Note: the PDK is modified. The flow below ran on ASAP7 with modified .lib files, in which the cells' delays, pin capacitances and power were randomly rescaled. The results are therefore not those of the original ASAP7. The other PDK files (.lef, .gds, wire RC) are unchanged.

<file path="src/rtl/hdlc_line_monitor.sv">
`default_nettype none
// ============================================================================
// Module      : hdlc_line_monitor
// Description : Multi-channel HDLC serial line monitor. For every channel it
//               detects flags, aborts, idle and stuffed zeros, classifies
//               each closed frame as good or bad by its de-stuffed payload
//               length, and keeps a saturating error counter per channel.
//               Counters are read through a channel-select mux.
// Revision    : 1.0 - initial release
// ----------------------------------------------------------------------------
// Ports
//   i_clk            rising-edge clock
//   i_rst_n          asynchronous active-low reset
//   i_line_en[N]     per-channel bit valid; a bit is consumed only when high
//   i_line[N]        per-channel serial bit
//   i_clear_cnt      synchronous clear of all error counters (wins over +1)
//   i_cnt_sel        channel whose error counter drives o_err_count
//   o_flag_detect[N] pulse: flag 01111110 completed
//   o_abort_detect[N]pulse: 0 followed by seven ones completed
//   o_idle_detect[N] level: at least IDLE_LEN consecutive ones
//   o_zero_remove[N] pulse: stuffed zero dropped inside a frame
//   o_in_frame[N]    level: channel is ACTIVE
//   o_frame_ok[N]    pulse: closing flag ended a legal frame
//   o_frame_err[N]   pulse: closing flag ended an illegal frame
//   o_err_count      error counter of channel i_cnt_sel
// ============================================================================
module hdlc_line_monitor #(
    parameter  int NUM_CH   = 1,
    parameter  int IDLE_LEN = 8,
    parameter  int MIN_BITS = 32,
    parameter  int BCNT_W   = 12,
    parameter  int ERR_W    = 16,
    localparam int SEL_W    = (NUM_CH > 1) ? $clog2(NUM_CH) : 1
) (
    input  logic              i_clk,
    input  logic              i_rst_n,
    input  logic [NUM_CH-1:0] i_line_en,
    input  logic [NUM_CH-1:0] i_line,
    input  logic              i_clear_cnt,
    input  logic [SEL_W-1:0]  i_cnt_sel,
    output logic [NUM_CH-1:0] o_flag_detect,
    output logic [NUM_CH-1:0] o_abort_detect,
    output logic [NUM_CH-1:0] o_idle_detect,
    output logic [NUM_CH-1:0] o_zero_remove,
    output logic [NUM_CH-1:0] o_in_frame,
    output logic [NUM_CH-1:0] o_frame_ok,
    output logic [NUM_CH-1:0] o_frame_err,
    output logic [ERR_W-1:0]  o_err_count
);

    typedef enum logic [0:0] {
        ST_HUNT   = 1'b0,
        ST_ACTIVE = 1'b1
    } state_t;

    localparam logic [3:0]        c_idle_len  = 4'(IDLE_LEN);
    localparam logic [3:0]        c_run_five  = 4'd5;
    localparam logic [3:0]        c_run_six   = 4'd6;
    // The closing flag's leading 0 and six ones are counted as payload
    // before the flag can be recognised; they are subtracted back out.
    localparam logic [BCNT_W-1:0] c_flag_lead = BCNT_W'(7);
    localparam logic [BCNT_W-1:0] c_min_bits  = BCNT_W'(MIN_BITS);

    logic [NUM_CH-1:0][ERR_W-1:0] w_err_all;

    for (genvar g = 0; g < NUM_CH; g++) begin : g_ch

        // Input stage
        logic              r_en;
        logic              r_bit;

        // Channel state
        logic [3:0]        r_run;
        state_t            r_state;
        state_t            w_state_next;
        logic [BCNT_W-1:0] r_bcnt;
        logic [BCNT_W-1:0] w_bcnt_next;
        logic [ERR_W-1:0]  r_err;

        // Registered outputs
        logic              r_flag;
        logic              r_abort;
        logic              r_idle;
        logic              r_zrem;
        logic              r_ok;
        logic              r_ferr;

        // Detection
        logic [3:0]        w_run_next;
        logic              w_flag;
        logic              w_abort;
        logic              w_stuff;
        logic              w_idle_evt;
        logic [BCNT_W-1:0] w_len;
        logic              w_len_good;
        logic              w_ok;
        logic              w_ferr;
        logic              w_err_inc;

        always_comb begin
            w_flag     = r_en && !r_bit && (r_run == c_run_six);
            w_abort    = r_en &&  r_bit && (r_run == c_run_six);
            w_stuff    = r_en && !r_bit && (r_run == c_run_five) &&
                         (r_state == ST_ACTIVE);

            if (!r_en) begin
                w_run_next = r_run;
            end else if (!r_bit) begin
                w_run_next = 4'd0;
            end else if (r_run >= c_idle_len) begin
                w_run_next = c_idle_len;
            end else begin
                w_run_next = r_run + 4'd1;
            end

            w_idle_evt = r_en && r_bit && (r_run != c_idle_len) &&
                         (w_run_next == c_idle_len);

            // Wraps on purpose when fewer than seven bits were counted; a
            // saturated counter can no longer give a trustworthy length.
            w_len      = r_bcnt - c_flag_lead;
            w_len_good = (w_len[2:0] == 3'd0) && (w_len >= c_min_bits) &&
                         !(&r_bcnt);
        end

        // Next-state and frame classification
        always_comb begin
            w_state_next = r_state;
            w_bcnt_next  = r_bcnt;
            w_ok         = 1'b0;
            w_ferr       = 1'b0;
            w_err_inc    = 1'b0;

            case (r_state)
                ST_HUNT: begin
                    if (w_flag) begin
                        w_state_next = ST_ACTIVE;
                        w_bcnt_next  = '0;
                    end
                end
                ST_ACTIVE: begin
                    if (w_flag) begin
                        // Shared closing/opening flag: stay ACTIVE.
                        w_bcnt_next = '0;
                        if (w_len != '0) begin
                            if (w_len_good) begin
                                w_ok      = 1'b1;
                            end else begin
                                w_ferr    = 1'b1;
                                w_err_inc = 1'b1;
                            end
                        end
                    end else if (w_abort) begin
                        w_state_next = ST_HUNT;
                        w_err_inc    = 1'b1;
                    end else if (w_idle_evt) begin
                        w_state_next = ST_HUNT;
                    end else if (r_en && !w_stuff) begin
                        w_bcnt_next = (&r_bcnt) ? r_bcnt
                                                : r_bcnt + BCNT_W'(1);
                    end
                end
                default: begin
                    w_state_next = ST_HUNT;
                end
            endcase
        end

        always_ff @(posedge i_clk or negedge i_rst_n) begin
            if (!i_rst_n) begin
                r_en    <= 1'b0;
                r_bit   <= 1'b0;
                // Start saturated so a line idling high after reset is not
                // mistaken for an abort.
                r_run   <= c_idle_len;
                r_state <= ST_HUNT;
                r_bcnt  <= '0;
                r_err   <= '0;
                r_flag  <= 1'b0;
                r_abort <= 1'b0;
                r_idle  <= 1'b0;
                r_zrem  <= 1'b0;
                r_ok    <= 1'b0;
                r_ferr  <= 1'b0;
            end else begin
                r_en    <= i_line_en[g];
                r_bit   <= i_line[g];
                r_run   <= w_run_next;
                r_state <= w_state_next;
                r_bcnt  <= w_bcnt_next;
                r_flag  <= w_flag;
                r_abort <= w_abort;
                r_zrem  <= w_stuff;
                r_ok    <= w_ok;
                r_ferr  <= w_ferr;
                if (r_en) begin
                    r_idle <= (w_run_next == c_idle_len);
                end
                if (i_clear_cnt) begin
                    r_err <= '0;
                end else if (w_err_inc && !(&r_err)) begin
                    r_err <= r_err + ERR_W'(1);
                end
            end
        end

        assign o_flag_detect[g]  = r_flag;
        assign o_abort_detect[g] = r_abort;
        assign o_idle_detect[g]  = r_idle;
        assign o_zero_remove[g]  = r_zrem;
        assign o_in_frame[g]     = (r_state == ST_ACTIVE);
        assign o_frame_ok[g]     = r_ok;
        assign o_frame_err[g]    = r_ferr;
        assign w_err_all[g]      = r_err;
    end

    // Counter read-back; an out-of-range select reads zero.
    always_comb begin
        o_err_count = '0;
        for (int i = 0; i < NUM_CH; i++) begin
            if (i_cnt_sel == SEL_W'(i)) begin
                o_err_count = w_err_all[i];
            end
        end
    end

endmodule
`default_nettype wire

</file>
<file path="config.mk">
export PLATFORM = asap7
export DESIGN_NAME = hdlc_line_monitor
export DESIGN_NICKNAME = d
export VERILOG_FILES = /design/src/rtl/hdlc_line_monitor.sv
export SDC_FILE = /design/constraint.sdc
export NUM_CORES = 1
export LEC_CHECK = 0
export ABC_AREA = 1
export BUFFER_PORTS_ARGS = -buffer_cell BUFx4_ASAP7_75t_R
export CAP_MARGIN = 20
export CORE_MARGIN = 1
export CORE_UTILIZATION = 60
export CORNER = TC
export CTS_BUF_LIST = BUFx16f_ASAP7_75t_R
export DETAILED_ROUTE_END_ITERATION = 16
export PLACE_DENSITY = 0.82
export SLEW_MARGIN = 20
export SYNTH_ARGS = -nofsm -noshare
export SYNTH_HDL_FRONTEND = slang
export SYNTH_SLANG_ARGS = --single-unit
export TC_NLDM_LIB_FILES = /design/modified/asap7sc7p5t_AO_RVT_TT_nldm_211120.lib /design/modified/asap7sc7p5t_INVBUF_RVT_TT_nldm_220122.lib /design/modified/asap7sc7p5t_OA_RVT_TT_nldm_211120.lib /design/modified/asap7sc7p5t_SIMPLE_RVT_TT_nldm_211120.lib /design/modified/asap7sc7p5t_SEQ_RVT_TT_nldm_220123.lib
</file>
<file path="constraint.sdc">
# times in ps, capacitances in fF
create_clock -name i_clk -period 340 [get_ports i_clk]
set_input_delay 51 -clock i_clk [delete_from_list [all_inputs] [get_ports i_clk]]
set_output_delay 51 -clock i_clk [all_outputs]
set_load 0.5 [all_outputs]
</file>
<file path="asap7_excerpts/config.mk">
# Excerpt of asap7/config.mk
# The design's config.mk overrides what is set with ?=.
export DONT_USE_CELLS          = *x1p*_ASAP7* *xp*_ASAP7*
export DONT_USE_CELLS          += SDF* ICG*
export IO_PLACER_H             ?= M4
export IO_PLACER_V             ?= M5
export MIN_ROUTING_LAYER       ?= M2
export MIN_CLK_ROUTING_LAYER   ?= M4
export MAX_ROUTING_LAYER       ?= M7
</file>
<file path="asap7_excerpts/tech.lef">
# Excerpt of asap7/lef/asap7_tech_1x_201209.lef
LAYER M1
  TYPE ROUTING ;
  DIRECTION VERTICAL ;
  PITCH 0.036 ;
  WIDTH 0.018 ;
END M1
LAYER M2
  TYPE ROUTING ;
  DIRECTION HORIZONTAL ;
  WIDTH 0.018 ;
  PITCH 0.045 0.036 ;
END M2
LAYER M3
  TYPE ROUTING ;
  DIRECTION VERTICAL ;
  PITCH 0.036 ;
  WIDTH 0.018 ;
END M3
LAYER M4
  TYPE ROUTING ;
  DIRECTION HORIZONTAL ;
  PITCH 0.048 ;
  WIDTH 0.024 ;
END M4
LAYER M5
  TYPE ROUTING ;
  DIRECTION VERTICAL ;
  PITCH 0.048 ;
  WIDTH 0.024 ;
END M5
LAYER M6
  TYPE ROUTING ;
  DIRECTION HORIZONTAL ;
  PITCH 0.064 ;
  WIDTH 0.032 ;
END M6
LAYER M7
  TYPE ROUTING ;
  DIRECTION VERTICAL ;
  PITCH 0.064 ;
  WIDTH 0.032 ;
  TYPE ROUTING ;
  DIRECTION VERTICAL ;
END M7
# Excerpt of asap7/lef/asap7sc7p5t_28_R_1x_220121a.lef
SITE asap7sc7p5t
  CLASS CORE ;
  SIZE 0.054 BY 0.270 ;
END asap7sc7p5t
</file>
<file path="asap7_excerpts/setRC.tcl">
# Excerpt of asap7/setRC.tcl
# kohm/um and fF/um, for estimates until the routed wires are extracted.
set_layer_rc -layer M2 -resistance 4.62311E-02 -capacitance 1.84542E-01
set_layer_rc -layer M3 -resistance 3.63251E-02 -capacitance 1.53955E-01
set_layer_rc -layer M4 -resistance 2.03083E-02 -capacitance 1.89434E-01
set_layer_rc -layer M5 -resistance 1.93005E-02 -capacitance 1.71593E-01
set_layer_rc -layer M6 -resistance 1.18619E-02 -capacitance 1.76146E-01
set_layer_rc -layer M7 -resistance 1.25311E-02 -capacitance 1.47030E-01
set_wire_rc -signal -resistance 3.23151E-02 -capacitance 1.73323E-01
set_wire_rc -clock -resistance 5.13971E-02 -capacitance 1.44549E-01
</file>
<file path="asap7_excerpts/modified/cells.lib">
/* Modified .lib (not the original ASAP7 values) */
/* An excerpt, not the whole library; the values are the modified ones that the flow read. It holds,
   for a selection of cell families, the type with the most total area after synthesis (run 1). It
   also covers part of the worst setup path after layout (run 1). Some of that path's arcs have
   their delay table, with only the index points near the path's slews and loads. The other tables
   are samples, cut to their first index points. All files have the units and conditions of the
   first. Other cells, attributes and tables are omitted. */
/* /design/modified/asap7sc7p5t_AO_RVT_TT_nldm_211120.lib (modified) */
library (asap7sc7p5t_AO_RVT_TT_nldm_211120) {
  delay_model : table_lookup;
  capacitive_load_unit (1,ff);
  leakage_power_unit : "1pW";
  time_unit : "1ps";
  voltage_unit : "1V";
  input_threshold_pct_fall : 50;
  input_threshold_pct_rise : 50;
  nom_voltage : 0.7;
  output_threshold_pct_fall : 50;
  output_threshold_pct_rise : 50;
  slew_lower_threshold_pct_fall : 10;
  slew_lower_threshold_pct_rise : 10;
  slew_upper_threshold_pct_fall : 90;
  slew_upper_threshold_pct_rise : 90;
  lu_table_template (delay_template_7x7_x1) {
    variable_1 : input_net_transition;
    variable_2 : total_output_net_capacitance;
  }
  cell (AO21x1_ASAP7_75t_R) {
    area : 0.08748;
    leakage_power () {
      value : 53.3865;
    }
    pin (Y) {
      direction : output;
      function : "(A1 * A2) + (B)";
      max_capacitance : 46.08;
      timing () {
        related_pin : "A1";
        timing_sense : positive_unate;
        timing_type : combinational;
        cell_rise (delay_template_7x7_x1) {
          index_1 ("5, 10");
          index_2 ("0.72, 1.44");
          values ( \
            "17.6699, 21.1381", \
            "18.844, 22.3105" \
          );
        }
      }
    }
    pin (A1) {
      direction : input;
      capacitance : 0.589387;
    }
    pin (A2) {
      direction : input;
      capacitance : 0.604221;
    }
    pin (B) {
      direction : input;
      capacitance : 0.604981;
    }
  }
}
/* /design/modified/asap7sc7p5t_INVBUF_RVT_TT_nldm_220122.lib (modified) */
library (asap7sc7p5t_INVBUF_RVT_TT_nldm_211120) {
  lu_table_template (delay_template_7x7_x1) {
    variable_1 : input_net_transition;
    variable_2 : total_output_net_capacitance;
  }
  cell (BUFx2_ASAP7_75t_R) {
    area : 0.0729;
    leakage_power () {
      value : 100.955;
    }
    pin (Y) {
      direction : output;
      function : "A";
      max_capacitance : 92.16;
    }
    pin (A) {
      direction : input;
      capacitance : 0.619764;
    }
  }
  cell (BUFx3_ASAP7_75t_R) {
    area : 0.08748;
    pin (Y) {
      direction : output;
      function : "A";
      max_capacitance : 92.16;
      timing () {
        related_pin : "A";
        timing_sense : positive_unate;
        timing_type : combinational;
        cell_fall (delay_template_7x7_x1) {
          index_1 ("5, 10, 20");
          index_2 ("11.52, 23.04, 46.08");
          values ( \
            "20.4928, 29.3754, 46.9146", \
            "21.6973, 30.5855, 48.1358", \
            "24.1333, 33.0133, 50.5451" \
          );
        }
      }
    }
    pin (A) {
      direction : input;
      capacitance : 0.730324;
    }
  }
  cell (INVx1_ASAP7_75t_R) {
    area : 0.04374;
    leakage_power () {
      value : 29.1605;
    }
    pin (Y) {
      direction : output;
      function : "!A";
      max_capacitance : 46.08;
      timing () {
        related_pin : "A";
        timing_sense : negative_unate;
        timing_type : combinational;
        cell_rise (delay_template_7x7_x1) {
          index_1 ("40, 80");
          index_2 ("0.72, 1.44");
          values ( \
            "18.5141, 24.4243", \
            "24.8789, 33.1855" \
          );
        }
      }
    }
    pin (A) {
      direction : input;
      capacitance : 0.812106;
    }
  }
}
/* /design/modified/asap7sc7p5t_OA_RVT_TT_nldm_211120.lib (modified) */
library (asap7sc7p5t_OA_RVT_TT_nldm_211120) {
  lu_table_template (delay_template_7x7_x1) {
    variable_1 : input_net_transition;
    variable_2 : total_output_net_capacitance;
  }
  cell (OAI21x1_ASAP7_75t_R) {
    area : 0.11664;
    leakage_power () {
      value : 88.2536;
    }
    pin (Y) {
      direction : output;
      function : "(!A1 * !A2) + (!B)";
      max_capacitance : 46.08;
      timing () {
        related_pin : "A2";
        timing_sense : negative_unate;
        timing_type : combinational;
        cell_rise (delay_template_7x7_x1) {
          index_1 ("5, 10, 20, 40");
          index_2 ("0.72, 1.44, 2.88");
          values ( \
            "8.88569, 11.3247, 16.1651", \
            "10.0542, 12.5, 17.3576", \
            "12.1761, 14.7995, 19.6562", \
            "15.283, 18.4142, 24.0011" \
          );
        }
      }
    }
    pin (A1) {
      direction : input;
      capacitance : 1.10128;
    }
    pin (A2) {
      direction : input;
      capacitance : 0.942972;
    }
    pin (B) {
      direction : input;
      capacitance : 1.23818;
    }
  }
}
/* /design/modified/asap7sc7p5t_SIMPLE_RVT_TT_nldm_211120.lib (modified) */
library (asap7sc7p5t_SIMPLE_RVT_TT_nldm_211120) {
  lu_table_template (delay_template_7x7_x1) {
    variable_1 : input_net_transition;
    variable_2 : total_output_net_capacitance;
  }
  power_lut_template (power_template_7x7_x1) {
    variable_1 : input_transition_time;
    variable_2 : total_output_net_capacitance;
  }
  cell (AND2x2_ASAP7_75t_R) {
    area : 0.08748;
    pin (Y) {
      direction : output;
      function : "(A * B)";
      max_capacitance : 92.16;
      timing () {
        related_pin : "A";
        timing_sense : positive_unate;
        timing_type : combinational;
        cell_fall (delay_template_7x7_x1) {
          index_1 ("5, 10, 20");
          index_2 ("1.44, 2.88");
          values ( \
            "13.9943, 16.1867", \
            "15.2075, 17.4676", \
            "17.7937, 19.972" \
          );
        }
      }
    }
    pin (A) {
      direction : input;
      capacitance : 0.599324;
    }
    pin (B) {
      direction : input;
      capacitance : 0.652639;
    }
  }
  cell (AND3x1_ASAP7_75t_R) {
    area : 0.08748;
    leakage_power () {
      value : 47.3572;
    }
    pin (Y) {
      direction : output;
      function : "(A * B * C)";
      max_capacitance : 46.08;
    }
    pin (A) {
      direction : input;
      capacitance : 0.731296;
    }
    pin (B) {
      direction : input;
      capacitance : 0.685739;
    }
    pin (C) {
      direction : input;
      capacitance : 0.68484;
    }
  }
  cell (NAND2x1_ASAP7_75t_R) {
    area : 0.08748;
    pin (Y) {
      direction : output;
      function : "(!A) + (!B)";
      max_capacitance : 46.08;
      timing () {
        related_pin : "B";
        timing_sense : negative_unate;
        timing_type : combinational;
        cell_fall (delay_template_7x7_x1) {
          index_1 ("10, 20, 40");
          index_2 ("0.72, 1.44");
          values ( \
            "6.02636, 7.60313", \
            "7.55969, 9.70051", \
            "9.54874, 12.5054" \
          );
        }
      }
    }
    pin (A) {
      direction : input;
      capacitance : 0.930772;
    }
    pin (B) {
      direction : input;
      capacitance : 0.930911;
    }
  }
  cell (NAND3x1_ASAP7_75t_R) {
    area : 0.16038;
    leakage_power () {
      value : 98.2682;
    }
    pin (Y) {
      direction : output;
      function : "(!A) + (!B) + (!C)";
      max_capacitance : 46.08;
      internal_power () {
        related_pin : "C";
        rise_power (power_template_7x7_x1) {
          index_1 ("5, 10, 20");
          index_2 ("0.72, 1.44");
          values ( \
            "0.646801, 0.646737", \
            "0.634566, 0.637618", \
            "0.627723, 0.624693" \
          );
        }
      }
    }
    pin (A) {
      direction : input;
      capacitance : 1.21597;
    }
    pin (B) {
      direction : input;
      capacitance : 1.18471;
    }
    pin (C) {
      direction : input;
      capacitance : 1.13552;
    }
  }
  cell (NOR2x1_ASAP7_75t_R) {
    area : 0.08748;
    leakage_power () {
      value : 43.4933;
    }
    pin (Y) {
      direction : output;
      function : "(!A * !B)";
      max_capacitance : 46.08;
      internal_power () {
        related_pin : "B";
        rise_power (power_template_7x7_x1) {
          index_1 ("5, 10");
          index_2 ("0.72, 1.44");
          values ( \
            "0.19615, 0.199994", \
            "0.189931, 0.195846" \
          );
        }
      }
    }
    pin (A) {
      direction : input;
      capacitance : 1.36185;
    }
    pin (B) {
      direction : input;
      capacitance : 1.38336;
    }
  }
  cell (NOR2x2_ASAP7_75t_R) {
    area : 0.1458;
    pin (Y) {
      direction : output;
      function : "(!A * !B)";
      max_capacitance : 92.16;
      timing () {
        related_pin : "A";
        timing_sense : negative_unate;
        timing_type : combinational;
        cell_rise (delay_template_7x7_x1) {
          index_1 ("40, 80");
          index_2 ("1.44, 2.88");
          values ( \
            "19.2844, 23.8483", \
            "24.0651, 30.105" \
          );
        }
      }
    }
    pin (A) {
      direction : input;
      capacitance : 2.62587;
    }
    pin (B) {
      direction : input;
      capacitance : 2.78913;
    }
  }
  cell (OR2x2_ASAP7_75t_R) {
    area : 0.08748;
    leakage_power () {
      value : 66.0818;
    }
    pin (Y) {
      direction : output;
      function : "(A) + (B)";
      max_capacitance : 92.16;
      timing () {
        related_pin : "A";
        timing_sense : positive_unate;
        timing_type : combinational;
        cell_rise (delay_template_7x7_x1) {
          index_1 ("5, 10, 20");
          index_2 ("1.44, 2.88");
          values ( \
            "14.3914, 17.0155", \
            "15.7636, 18.4002", \
            "18.3828, 20.9853" \
          );
        }
      }
    }
    pin (A) {
      direction : input;
      capacitance : 0.486448;
    }
    pin (B) {
      direction : input;
      capacitance : 0.499933;
    }
  }
  cell (TIEHIx1_ASAP7_75t_R) {
    area : 0.04374;
    leakage_power () {
      value : 0.543636;
    }
    pin (H) {
      direction : output;
      function : "1";
    }
  }
  cell (XOR2x2_ASAP7_75t_R) {
    area : 0.16038;
    leakage_power () {
      value : 191.436;
    }
    pin (Y) {
      direction : output;
      function : "(A * !B) + (!A * B)";
      max_capacitance : 92.16;
      timing () {
        related_pin : "A";
        timing_sense : positive_unate;
        timing_type : combinational;
        when : "!B";
        cell_rise (delay_template_7x7_x1) {
          index_1 ("5, 10");
          index_2 ("1.44, 2.88, 5.76");
          values ( \
            "15.6782, 18.3371, 22.8941", \
            "16.4992, 19.1563, 23.7133" \
          );
        }
      }
    }
    pin (A) {
      direction : input;
      capacitance : 0.976087;
    }
    pin (B) {
      direction : input;
      capacitance : 1.03035;
    }
  }
}
/* /design/modified/asap7sc7p5t_SEQ_RVT_TT_nldm_220123.lib (modified) */
library (asap7sc7p5t_SEQ_RVT_TT_nldm_220123) {
  lu_table_template (delay_template_7x7) {
    variable_1 : input_net_transition;
    variable_2 : total_output_net_capacitance;
  }
  power_lut_template (passive_power_template_7x1) {
    variable_1 : input_transition_time;
  }
  cell (DFFASRHQNx1_ASAP7_75t_R) {
    area : 0.37908;
    leakage_power () {
      value : 124.079;
    }
    pin (QN) {
      direction : output;
      function : "IQN";
      max_capacitance : 46.08;
      timing () {
        related_pin : "CLK";
        timing_sense : non_unate;
        timing_type : rising_edge;
        cell_fall (delay_template_7x7) {
          index_1 ("5, 10");
          index_2 ("2.88, 5.76, 11.52");
          values ( \
            "61.8388, 74.1937, 94.0792", \
            "63.4298, 75.7845, 95.6745" \
          );
        }
      }
    }
    pin (CLK) {
      direction : input;
      capacitance : 0.587882;
      internal_power () {
        when : "(!D * !RESETN * !SETN * !QN)";
        rise_power (passive_power_template_7x1) {
          index_1 ("5, 10");
          values ( \
            "0.368479, 0.364469" \
          );
        }
      }
    }
    pin (D) {
      direction : input;
      capacitance : 0.713332;
    }
    pin (RESETN) {
      direction : input;
      capacitance : 0.939533;
    }
    pin (SETN) {
      direction : input;
      capacitance : 1.3709;
    }
    ff (IQN,IQNN) {
      clear : "!SETN";
      clocked_on : "CLK";
      next_state : "!D";
      preset : "!RESETN";
    }
  }
}
</file>
(results with the modified .lib)
---- Word level (Yosys, flattened, before mapping) ----
Index checks and enable logic that the tools add are counted.
storage, ports and cells
  ROM bits ................................ 0
  memory bits (writable) .................. 0
  output and inout port bits .............. 23
  memories kept ........................... 0
  logic and storage cells ................. 79
  flip-flop bits (word level) ............. 41
  latch bits .............................. 0
cells by class
  shift-type cells ........................ 0
  add/subtract/negate cells ............... 4
  order comparisons ....................... 2
  eq/ne operators ......................... 9
  divide/modulo/power cells ............... 0
  mux-type cells .......................... 29
  bitwise logic cells ..................... 1
  $mul .................................... 0
  reductions and logical operators ........ 22
operators with widths
  kind                                                                                   count
  12-bit 2-to-1 mux                                                                      6
  16-bit 2-to-1 mux                                                                      3
  12-bit one-hot mux with 2 select lines                                                 1
  16-bit by 1-bit adder with 16-bit output (second input constant)                       1
  16-bit AND reduction                                                                   1
  1-bit 2-to-1 mux                                                                       15
  12-bit by 1-bit adder with 12-bit output (second input constant)                       1
  12-bit by 6-bit greater-or-equal comparator with 1-bit output (second input constant)  1
  1-bit logical AND                                                                      12
  4-bit 2-to-1 mux                                                                       3
  12-bit AND reduction                                                                   1
  12-bit nonzero test                                                                    1
  12-bit by 3-bit subtractor with 12-bit output (second input constant)                  1
  3-bit inequality test (second input constant)                                          3
  4-bit by 3-bit == test with 1-bit output (second input constant)                       2
  5-bit AND reduction                                                                    1
  4-bit by 1-bit adder with 4-bit output (second input constant)                         1
  4-bit == test (second input constant)                                                  1
  4-bit greater-or-equal comparator (second input constant)                              1
  1-bit logical NOT                                                                      4
  4-bit inequality test (second input constant)                                          1
  3-bit logical NOT                                                                      1
  3-bit by 1-bit inequality test with 1-bit output (second input constant)               1
  2-bit inequality test (second input constant)                                          1
  other kinds (3)                                                                        3

---- Depth between registers and ports, before layout ----
Gate-level depths: netlist (run 1).
  depth after elaboration ................. 11
  depth in mapped cells ................... 14
  mapped depth without buffers ............ 12

---- Least setup slack after synthesis (run 1) ----
OpenSTA, ideal clock, no wires.
  kind .................................... reg2reg
  start ................................... register g_ch[0].r_bcnt[0]
  end ..................................... register g_ch[0].r_err[12]
  clock period less this slack ............ 296.1 ps
  setup time .............................. 17.3 ps
  setup slack ............................. 43.9 ps
  arrival ................................. 278.7 ps
  stages on the path, launching flop included .. 13
  buffers on the path ..................... 1
  cells stage by stage .................... DFFASRHQNx1 INVx4 NAND3x2 NAND3x1 XOR2x2 AND2x2 NAND2x1 OAI21x1 OAI21x1 NAND2x2 BUFx4 NAND3x1 NAND2x2
on the way
  word-level cells in the longest chain between the ends .. 10
ends and longest elaborated chain
  element                                                                                             line  RTL
  start, declared                                                                                     76    logic [BCNT_W-1:0] r_bcnt;
  start signal, assigned                                                                              190   r_bcnt <= w_bcnt_next;
  12-bit by 3-bit subtractor with 12-bit output                                                       121   w_len = r_bcnt - c_flag_lead;
  12-bit by 6-bit greater-or-equal comparator with 1-bit output or 3-bit logical NOT (tied branches)  122   w_len_good = (w_len[2:0] == 3'd0) && (w_len >= c_min_bits) &&
  1-bit logical AND (2 in series)                                                                     122
  1-bit 2-to-1 mux                                                                                    146   if (w_len_good) begin
  1-bit 2-to-1 mux (*)                                                                                145   if (w_len != '0) begin
  1-bit 2-to-1 mux (*)                                                                                142   if (w_flag) begin
  1-bit 2-to-1 mux (*)                                                                                134   case (r_state)
  1-bit logical AND (*)                                                                               201   end else if (w_err_inc && !(&r_err)) begin
  2-bit nonzero test (no line) (*)                                                                    n/a
  end signal, assigned                                                                                202   r_err <= r_err + ERR_W'(1);
  end, declared                                                                                       78    logic [ERR_W-1:0] r_err;
Every way passes the cells marked *; elsewhere a longest branch is shown, timed or not.
A chain may end at the register's enable or synchronous reset.

---- Worst setup path in the final report (run 1) ----
  start ................................... register g_ch[0].r_bcnt[1]
  end ..................................... register g_ch[0].r_err[15]
Same word-level chain as after synthesis.

---- Use of the excerpt's cells after synthesis (run 1) ----
cells by type
  cell type                      count  area of all instances (sq um)
  DFFASRHQNx1                    41     15.542
  NAND3x1                        23     3.689
  NAND2x1                        41     3.587
  NOR2x1                         27     2.362
  AND3x1                         25     2.187
  INVx1                          50     2.187
  AND2x2                         23     2.012
  OAI21x1                        10     1.166
  XOR2x2                         5      0.802
  AO21x1                         8      0.700
  BUFx2                          6      0.437
  OR2x2                          3      0.262
  NOR2x2                         1      0.146
  TIEHIx1                        1      0.044
  types not in the excerpt (22)  68     9.010
  all cells                      332    44.134

---- Cell delays on the worst setup path of the routed design (run 1) ----
Loads are pin plus wire capacitance. Wire resistance can move a delay away from a plain table lookup.
launch
  kind .................................... reg2reg
  clock arrival at the launching flip-flop .. 28.9 ps
arcs
  cell type    pins       edges         input wire delay (ps)  input slew (ps)  fanout  load capacitance (fF)  arc delay (ps)
  DFFASRHQNx1  CLK -> QN  rise -> fall  0.0                    9.2              4       7.27                   80.4
  NOR2x2       A -> Y     fall -> rise  0.6                    63.0             3       2.86                   27.2
  AND4x1       A -> Y     rise -> rise  0.5                    33.9             5       4.59                   36.3
  NAND3x1      A -> Y     rise -> fall  0.3                    34.7             3       2.24                   14.0
  OAI21x1      A2 -> Y    fall -> rise  0.2                    18.2             1       0.89                   12.4
  INVx1        A -> Y     rise -> fall  0.1                    20.7             1       0.61                   11.4
  AND2x2       A -> Y     fall -> fall  0.0                    11.4             3       2.55                   17.2
  OAI21x1      A2 -> Y    fall -> rise  0.1                    9.7              1       1.96                   14.1
  NAND2x2      B -> Y     rise -> fall  0.1                    22.3             2       2.74                   9.8
  BUFx3        A -> Y     fall -> fall  0.2                    11.4             17      22.77                  27.9
  INVx1        A -> Y     fall -> rise  2.9                    44.2             1       1.00                   21.6
  NAND2x1      B -> Y     rise -> fall  0.1                    24.0             1       1.02                   8.9
  NAND2x1      B -> Y     fall -> rise  0.1                    10.1             1       1.02                   8.4
at the end point
  arrival ................................. 324.1 ps
  required time ........................... 351.1 ps
  setup slack ............................. 27.0 ps

(results with the modified .lib)
==> run_results.csv, run 1 <==
group,metric,value,unit
drt,firstDrtPassIters,2,
cts,cts_resized,0,
sta,rsz0062_at_grt,"false",
drt,m2_length,246,um
drt,ant_nets,0,
grt,grt_pass1_wl,1200,um
worst_setup_path,cp.arrival,324,ps
sta,fin_setup_tns,0,ps
cts,root_buffer,"BUFx16f",
worst_setup_path,path_cells,"NOR2x2 > AND4x1 > NAND3x1 > OAI21x1 > INVx1 > AND2x2 > OAI21x1 > NAND2x2 > BUFx3 > INVx1 > NAND2x1 > NAND2x1",
grt,grt_usage,0.0813,
hold_path,worst_hold_path_type,"input pin to register",
cts,cts_tree,"done",
sta,post-route-period-util,0.921,
worst_setup_path,path_class,"register to register",
pwr,ir_worst_vdd,3220,uV
sta,hold_viol_final,0,
floorplan,row_count,31,
floorplan,dieArea,112,um2
sta,clock-skew-final,2.58,ps
pwr,power,306,uW
finish,antenna_cells,0,
drt,drc,0,
floorplan,core-area,71.4,um2
synthesis,ys.warnings.count,1,
synthesis,netlist_area,44.1,um2
placed_design,place_ws,29.2,ps
sta,setup_ws,27.0,ps
floorplan,initial_core_util,0.618,
placed_design,dp.final_hpwl,548,um
finish,drive_gt1_frac,0.301,
cts,htreeDepth,2,
synthesis,ys_seq_area_frac,0.352,
run_status,status,"completed",
worst_setup_path,critPathCaptureType,"register",
cts,cts_sinks,41,
cts,cts_buffers,5,
grt,grt_max_degree,42,
worst_setup_path,worstPathRequired,351,ps
grt,gr-total-overflow,0,
drt,vias,2940,
worst_setup_path,cp_slowest_stage_delay,80,ps
placed_design,port_buffers,28,
worst_setup_path,critical_path.max_fanout,17,
drt,wl_m3,398,um
floorplan,dieWidth,10.6,um
worst_setup_path,startpoint_type,"register",
drt,routed_wl,712,um
cts,cts_setup_buffers,0,
sta,fmax,3190,MHz
drt,wl_per_cell,1.52,um
drt,avgViaCountPerCell,6.30,
cts,clkTransAtPathRegs,9,ps
finish,final_nets,410,
placed_design,place_inst,459,
drt,dr.first_iter.drc_count,36,
placed_design,dpl_cell_area,50.2,um2
placed_design,routabilityCongestion,0.528,
floorplan,ioPinCount,29,
flow_run,drv_cap,0,
finish,area_delta_synth_final,17.9,%
cts,hold_buffers,0,
cts,insertion_delay,30,ps
synthesis,synthFlopType,"DFFASRHQNx1",
pwr,powerDensity,5880,mW/mm2
synthesis,synthArstFlopShare,1.00,
drt,dr_wl_m4,51,um
sta,final-max-slew-violation-count,0,
synthesis,yosys.cell_types.count,36,
synthesis,ys_ff_latch,41,
cts,cts_buffer_depth,2,
sta,worstMarginPinSlew,107,ps
worst_setup_path,r2r_setup_slack,27,ps
drt,routed.top_layer,"M5",
sta,whs,26.3,ps
grt,grt_pass1_vias,2792,
sta,timing.final.crit_period,313,ps
synthesis,syn_inst,332,
finish,fin_util,0.729,
floorplan,die_h,10.6,um
synthesis,syn_area_per_cell,0.133,um2
sta,setup_viol,0,
sta,slew_headroom,0.667,
finish,fin_area,52.0,um2
worst_setup_path,crit_slowest_cell,"DFFASRHQNx1",
pwr,p_leak,28.4,nW
finish,fin_cells,467,
synthesized netlist by cell type (2+ instances only):
cell type    count  area share
NAND2x1         41       0.081
NAND2x2         22       0.073
BUFx2            6      0.0099
OAI21x1         10       0.026
AND2x2          23       0.046
AND4x2           2      0.0053
OR5x1            2      0.0053
OR4x1            2      0.0046
OR3x1            3      0.0059
XOR2x1           2      0.0079
INVx1           50       0.050
OAI22x1          7       0.023
AND3x1          25       0.050
AO21x1           8       0.016
INVx2            3      0.0040
DFFASRHQNx1     41        0.35
NOR2x1          27       0.054
OR2x2            3      0.0059
INVx4            3      0.0059
NAND3x1         23       0.084
AND2x4           2      0.0066
OA21x2           9       0.021
XOR2x2           5       0.018
final timing paths:
check                                   start                 end  depth (start not counted)
max                         g_ch[0].r_bcnt[1]   g_ch[0].r_err[15]                         12
min                                    i_line       g_ch[0].r_bit                          1
max reg2reg                 g_ch[0].r_bcnt[1]   g_ch[0].r_err[15]                         12
min reg2reg                g_ch[0].r_bcnt[11]  g_ch[0].r_bcnt[11]                          1
max in group asynchronous             i_rst_n    g_ch[0].r_run[3]                          1
min in group asynchronous             i_rst_n   g_ch[0].r_bcnt[4]                          1
metal layers:
metal	track usage	vias up
M7	0	-
M1	-	1144
M4	0.0168	25
M2	0.164	1638
M3	0.190	133
M6	0	0
M5	0.0190	0
layout by cell type, fill, tap and decap left out, types with 5 or more instances in the layout:
cell type,n
AND2x2,23
AND3x1,25
AO21x1,8
BUFx16f,5
BUFx3,5
BUFx4,28
DFFASRHQNx1,41
INVx1,49
INVx2,5
NAND2x1,41
NAND2x2,22
NAND3x1,23
NOR2x1,27
OA21x2,9
OAI21x1,10
OAI22x1,7
TIEHIx1,41
XOR2x2,5
layout make-up:
cell class	instances	area (um2)
Multi-Input combinational cell	224	24.9
Fill cell	378	19.4
Sequential cell	41	15.5
Timing Repair Buffer	34	3.44
Inverter	57	2.71
Tap cell	62	1.81
Tie cell	41	1.79
Clock buffer	5	1.60
Clock inverter	3	0.204
worst max-delay path: cells and delay by family (launching register included):
| family | cells | cell delay (ps) |
|---|---|---|
| buf+inv | 3 | 61 |
| flops | 1 | 80 |
| simple gates | 7 | 122 |
| compound gates | 2 | 27 |
cell families (layout without fill, tap and decap cells):
logic type,after synthesis,count (layout),synth area share
flops,41,41,0.352
compound gates,35,35,0.0889
other cells,1,41,0.000991
xor+xnor,8,8,0.0297
buf+inv,66,99,0.0819
simple gates,181,181,0.446
power breakdown:
group | internal, mW | switching, mW | total, mW
Clock | 0.0814 | 0.0708 | 0.152
Sequential | 0.117 | 0.00448 | 0.122
Combinational | 0.00994 | 0.0225 | 0.0324
Total | 0.208 | 0.0977 | 0.306
registers in the layout, indices dropped and copies added (netlist names):
name and flops:
o_frame_ok 1, o_frame_err 1, g_ch.r_err 16, o_abort_detect 1
o_zero_remove 1, o_in_frame 1, o_flag_detect 1, o_idle_detect 1
g_ch.r_bcnt 12, g_ch.r_run 4, g_ch.r_en 1, g_ch.r_bit 1
Power figures use the tool's default switching activity.
==> run 2, diff against run 1 <==
ABC_AREA = unset   (was 1)
CORE_UTILIZATION = 59   (was 60)
PLACE_DENSITY = 0.81   (was 0.82)
(results with the modified .lib)
==> run 2 against run 1 <==
Global-route usage grew 0.24 points. Register-to-register slack got worse by 7 ps. Total power is 4.2% lower. Synthesized area down 19%. Critical path depth decreased by 4. Non-clock buffer count is 14 higher. Synthesized cell count down 20%. Wire length shrank 11%. Hold slack got worse by 0.35 ps. Final area down 14%.
==> run_results.csv, run 2 <==
group,metric,value,unit
finish,n_fill_cell,309,
synthesis,ys.warnings.count,1,
sta,final-max-slew-violation-count,0,
synthesis,netlist_area,35.6,um2
pwr,pwr-share-clk,0.485,
drt,avgViaCountPerCell,6.54,
worst_setup_path,startpoint_type,"register",
cts,cts_tree,"done",
drt,routed_wl,636,um
placed_design,dpl_cell_area,42.8,um2
finish,antenna_cells,0,
cts,insertion_delay,29,ps
worst_setup_path,path_class,"register to register",
sta,fmax,3130,MHz
worst_setup_path,critPathCaptureType,"register",
cts,root_buffer,"BUFx16f",
sta,timing.final.crit_period,320,ps
placed_design,place_ws,29.1,ps
drt,vias,2660,
worst_setup_path,crit_slowest_cell,"DFFASRHQNx1",
floorplan,core-area,58.4,um2
placed_design,routabilityCongestion,0.540,
floorplan,row_count,28,
sta,setup_ws,20.3,ps
worst_setup_path,path_buf_inv,1,
synthesis,synth_most_common_cell,"DFFASRHQNx1",
synthesis,synthFlopType,"DFFASRHQNx1",
worst_setup_path,critical_path.max_fanout,25,
worst_setup_path,critical-path-top-delay-family,"simple AND/OR/NAND/NOR gates",
finish,fin_area,44.5,um2
synthesis,synth_area_leaders,"DFFASRHQNx1 (44%), AO21x1 (7.9%), NOR2x1 (6.9%), INVx1 (4.7%), AND3x1 (3.2%)",
floorplan,initial_core_util,0.610,
synthesis,synth_top_cell_by_area,"DFFASRHQNx1",
pwr,seqPwrFrac,0.416,
grt,grt_max_degree,42,
drt,drc,0,
worst_setup_path,worstPathRequired,351,ps
finish,top_regs,"g_ch.r_err (16), g_ch.r_bcnt (12), g_ch.r_run (4)",
finish,final_nets,357,
placed_design,dp.final_hpwl,475,um
drt,ant_nets,0,
grt,grt_pass1_vias,2454,
grt,grt_pass1_wl,1060,um
worst_setup_path,path_cells,"OR5x1 > OR5x2 > OAI21x1 > AO31x2 > AO21x2 > BUFx6f > AO21x1 > AND3x2",
pwr,powerDensity,6590,mW/mm2
drt,dr.first_iter.drc_count,30,
worst_setup_path,cp.arrival,331,ps
sta,setup_viol,0,
worst_setup_path,cp_slowest_stage_delay,55,ps
drt,m2_length,224,um
floorplan,ioPinCount,29,
flow_run,drv_cap,0,
pwr,combPwrFrac,0.100,
cts,htreeDepth,2,
sta,slew_headroom,0.555,
floorplan,die_h,9.77,um
placed_design,port_buffers,28,
pwr,switching_share,0.297,
finish,drive_gt1_frac,0.271,
synthesis,ys_ff_latch,41,
finish,area_delta_synth_final,24.9,%
floorplan,dieWidth,9.77,um
cts,clkTransAtPathRegs,9,ps
cts,cts_buffers,5,
synthesis,syn_area_per_cell,0.134,um2
synthesis,synthArstFlopShare,1.00,
cts,cts_setup_buffers,0,
cts,cts_resized,0,
cts,cts_sinks,41,
sta,clock-skew-final,2.54,ps
pwr,ir_worst_vdd,3330,uV
grt,gr-total-overflow,0,
pwr,power.switching,87.1,uW
drt,dr_wl_m4,61,um
synthesis,synth_commonest_cells,"DFFASRHQNx1 (41), INVx1 (38), AO21x1 (32)",
drt,wl_m3,337,um
sta,fin_setup_tns,0,ps
sta,worstMarginPinSlew,142,ps
sta,post-route-period-util,0.940,
synthesis,netlist.area_leader.share,0.436,
finish,top_register,"g_ch.r_err",
finish,layout_common_cells,"DFFASRHQNx1 (41), TIEHIx1 (41), INVx1 (40), AO21x1 (32)",
synthesis,ys_seq_area_frac,0.436,
pwr,p_leak,22.5,nW
cts,hold_buffers,0,
finish,multi_input_area,17.5,um2
finish,largest_reg_flops,16,
grt,grt_usage,0.0837,
sta,hold_viol_final,0,
run_status,status,"completed",
drt,firstDrtPassIters,4,
floorplan,dieArea,95.5,um2
drt,wl_per_cell,1.56,um
sta,rsz0062_at_grt,"false",
synthesis,syn_inst,266,
pwr,intPower,206,uW
finish,seq_area,15.5,um2
synthesis,yosys.cell_types.count,34,
cts,cts_buffer_depth,2,
hold_path,worst_hold_path_type,"input pin to register",
run 2: changes by cell type after synthesis, sizes merged, moves of 7 or more:
cell and delta:
OR3 +9, AND4 +8, NAND3 -22, XOR2 -7, NAND2 -50, OAI22 -7, AO21 +25, AND2 -17
INV -19
run 2: area by class of cell:
class | count | share of cell area
clock buffer | 5 | 0.0360
clock inverter | 2 | 0.00197
sequential | 41 | 0.349
tie | 41 | 0.0403
tap | 56 | 0.0367
multi-input combinational | 176 | 0.394
inverter | 38 | 0.0374
timing repair buffer | 48 | 0.105
run 2: power groups by stage:
stage,Combinational [mW],Sequential [mW],Clock [mW]
floorplan,0.0200,0.124,0
global placement,0.0286,0.123,0
detailed placement,0.0288,0.123,0
CTS,0.0290,0.122,0.143
global route,0.0308,0.122,0.147
finish,0.0292,0.122,0.142
run 2: layer usage:
metal  share of wire  vias to the layer above  global-route usage
M7                 0                        -                   0
M6                 0                        0                   0
M5             0.019                        0              0.0179
M4             0.096                       26              0.0226
M3              0.53                      163               0.178
M2              0.35                     1440               0.188
M1                 -                     1031                   -
run 2: kinds of logic (layout without fill, tap and decap cells):
family,count (synthesis),in the layout,share of synthesized area
AO/OA/AOI/OAI,61,61,0.181
XOR/XNOR,3,3,0.0135
flip-flops,41,41,0.436
other,1,41,0.00123
AND/OR/NAND/NOR,112,112,0.297
buffers and inverters,48,93,0.0712
run 2: worst paths after layout:
path / start / end / slack (ps) / cells past startpoint
min in group asynchronous: i_rst_n / g_ch[0].r_bit / 31 / 1
max reg2reg: g_ch[0].r_bcnt[0] / g_ch[0].r_err[3] / 20 / 8
max: g_ch[0].r_bcnt[0] / g_ch[0].r_err[3] / 20 / 8
max in group asynchronous: i_rst_n / g_ch[0].r_run[3] / 261 / 1
min reg2reg: g_ch[0].r_err[15] / g_ch[0].r_err[15] / 63 / 1
min: i_line_en / g_ch[0].r_en / 26 / 1
run 2: stage by stage:
step / power (mW) / hold slack, ps / util / instances
floorplan: 0.144 / 26.5 / - / 306
global placement: 0.152 / 57.6 / 0.733 / 400
detailed placement: 0.152 / 57.6 / 0.733 / 400
CTS: 0.294 / 26.4 / 0.762 / 407
global route: 0.300 / 25.3 / 0.762 / 407
finish: 0.293 / 25.9 / 0.762 / 407
==> run 3, diff against run 2 <==
RECOVER_POWER = 50   (was unset)
(results with the modified .lib)
==> run 3 against run 2 <==
Wire length is the same. Clock power is essentially flat. Die area is the same. Sequential power about the same. Largest cell class unchanged. Highest routed layer unchanged.
==> run_results.csv, run 3 (same netlist as run 2, synthesis figures left out) <==
group,metric,value,unit
run_status,status,"completed",
grt,grt_max_degree,42,
sta,hold_viol_final,0,
drt,dr.first_iter.drc_count,30,
cts,cts_resized,0,
floorplan,initial_core_util,0.610,
sta,clock-skew-final,2.54,ps
cts,cts_buffers,5,
finish,top_register,"g_ch.r_err",
floorplan,die_h,9.77,um
worst_setup_path,timing.critical_path.from,"g_ch[0].r_bcnt[0]",
sta,rsz0062_at_grt,"false",
worst_setup_path,r2r-end,"g_ch[0].r_err[3]",
sta,timing.final.crit_period,320,ps
finish,final_nets,357,
grt,grt_pass1_wl,1060,um
sta,fmax,3130,MHz
floorplan,row_count,28,
grt,grt_usage,0.0837,
worst_setup_path,critPathCaptureType,"register",
pwr,ir_worst_vdd,3330,uV
drt,wl_per_cell,1.56,um
pwr,p_leak,22.5,nW
drt,vias,2660,
placed_design,port_buffers,28,
floorplan,dieArea,95.5,um2
cts,insertion_delay,29,ps
grt,grt_pass1_vias,2454,
worst_setup_path,critical_path.max_fanout,25,
flow_run,drv_cap,0,
finish,largest_reg_flops,16,
pwr,powerDensity,6600,mW/mm2
worst_setup_path,r2r_setup_slack,20,ps
finish,layout_common_cells,"DFFASRHQNx1 (41), TIEHIx1 (41), INVx1 (40), AO21x1 (32), NOR2x1 (28)",
finish,area_delta_synth_final,24.8,%
cts,hold_buffers,0,
worst_setup_path,startpoint_type,"register",
drt,routed_wl,636,um
drt,ant_nets,0,
drt,drc,0,
hold_path,worst_hold_path_type,"input pin to register",
finish,drive_gt1_frac,0.271,
drt,avgViaCountPerCell,6.54,
cts,cts_sinks,41,
cts,cts_setup_buffers,0,
worst_setup_path,reg2reg_depth,8,
finish,top_regs,"g_ch.r_err (16), g_ch.r_bcnt (12), g_ch.r_run (4)",
placed_design,dp.final_hpwl,475,um
sta,slew_headroom,0.495,
sta,setup_viol,0,
cts,root_buffer,"BUFx16f",
cts,clkTransAtPathRegs,9,ps
cts,cts_buffer_depth,2,
worst_setup_path,cp.arrival,331,ps
sta,worstMarginPinSlew,161,ps
floorplan,dieWidth,9.77,um
placed_design,routabilityCongestion,0.540,
floorplan,ioPinCount,29,
worst_setup_path,setup.worst_path.end,"g_ch[0].r_err[3]",
cts,cts_tree,"done",
finish,antenna_cells,0,
sta,fin_setup_tns,0,ps
sta,post-route-period-util,0.940,
grt,gr-total-overflow,0,
hold_path,hp-start,"i_line_en",
drt,firstDrtPassIters,4,
worst_setup_path,worstPathRequired,351,ps
sta,final-max-slew-violation-count,0,
floorplan,core-area,58.4,um2
worst_setup_path,path_class,"register to register",
pwr,power,293,uW
worst_setup_path,r2r-start,"g_ch[0].r_bcnt[0]",
cts,htreeDepth,2,
## run 3: cell count changes in the layout (fill, tap and decap cells not counted)
cell / change
BUFx2: +1
BUFx4: -1
## run 3: critical path, stage by stage, from the launching register on
cell	delay [ps]
DFFASRHQNx1	55
OR5x1	45
OR5x2	52
OAI21x1	21
AO31x2	33
AO21x2	24
BUFx6f	19
AO21x1	27
AND3x2	20
## run 3: metal layers
metal,part of all wire,GRT usage,vias up,wire length [um]
M7,0,0,-,0
M6,0,0,0,0
M5,0.019,0.0179,0,12
M4,0.096,0.0226,26,61
M3,0.53,0.178,163,337
M2,0.35,0.188,1440,224
M1,-,-,1031,-
## run 3: how the worst min path moves through the flow
stage | end | slack (ps) | depth (start not counted)
after global placement | g_ch[0].r_en | 58 | 1
final | g_ch[0].r_en | 26 | 1
after floorplan | g_ch[0].r_run[3] | 26 | 0
after detailed placement | g_ch[0].r_en | 58 | 1
after global routing | g_ch[0].r_en | 25 | 1
after CTS | g_ch[0].r_en | 26 | 1
## run 3: area by class of cell
type	instances	area, um2
Fill cell	310	13.9
Clock inverter	2	0.0875
Timing Repair Buffer	48	4.64
Inverter	38	1.66
Tap cell	56	1.63
Clock buffer	5	1.60
Multi-Input combinational cell	176	17.5
Sequential cell	41	15.5
Tie cell	41	1.79
## run 3: stage by stage
stage / hold slack (ps) / cells / setup slack (ps) / cell area [um2] / utilization
2_1_floorplan: 26.5 / 306 / 12.2 / 37.4 / -
3_3_place_gp: 57.6 / 400 / 33.5 / 42.8 / 0.733
3_5_place_dp: 57.6 / 400 / 29.1 / 42.8 / 0.733
4_1_cts: 26.4 / 407 / 26.8 / 44.5 / 0.762
5_1_grt: 25.3 / 407 / 17.6 / 44.5 / 0.762
6_report: 25.9 / 407 / 20.3 / 44.5 / 0.762
## run 3: power by group
group / internal, mW / total (mW) / switching [mW] / leakage (nW)
Clock: 0.0795 / 0.142 / 0.0628 / 1.92
Combinational: 0.00869 / 0.0291 / 0.0204 / 18.0
Sequential: 0.118 / 0.122 / 0.00395 / 2.53
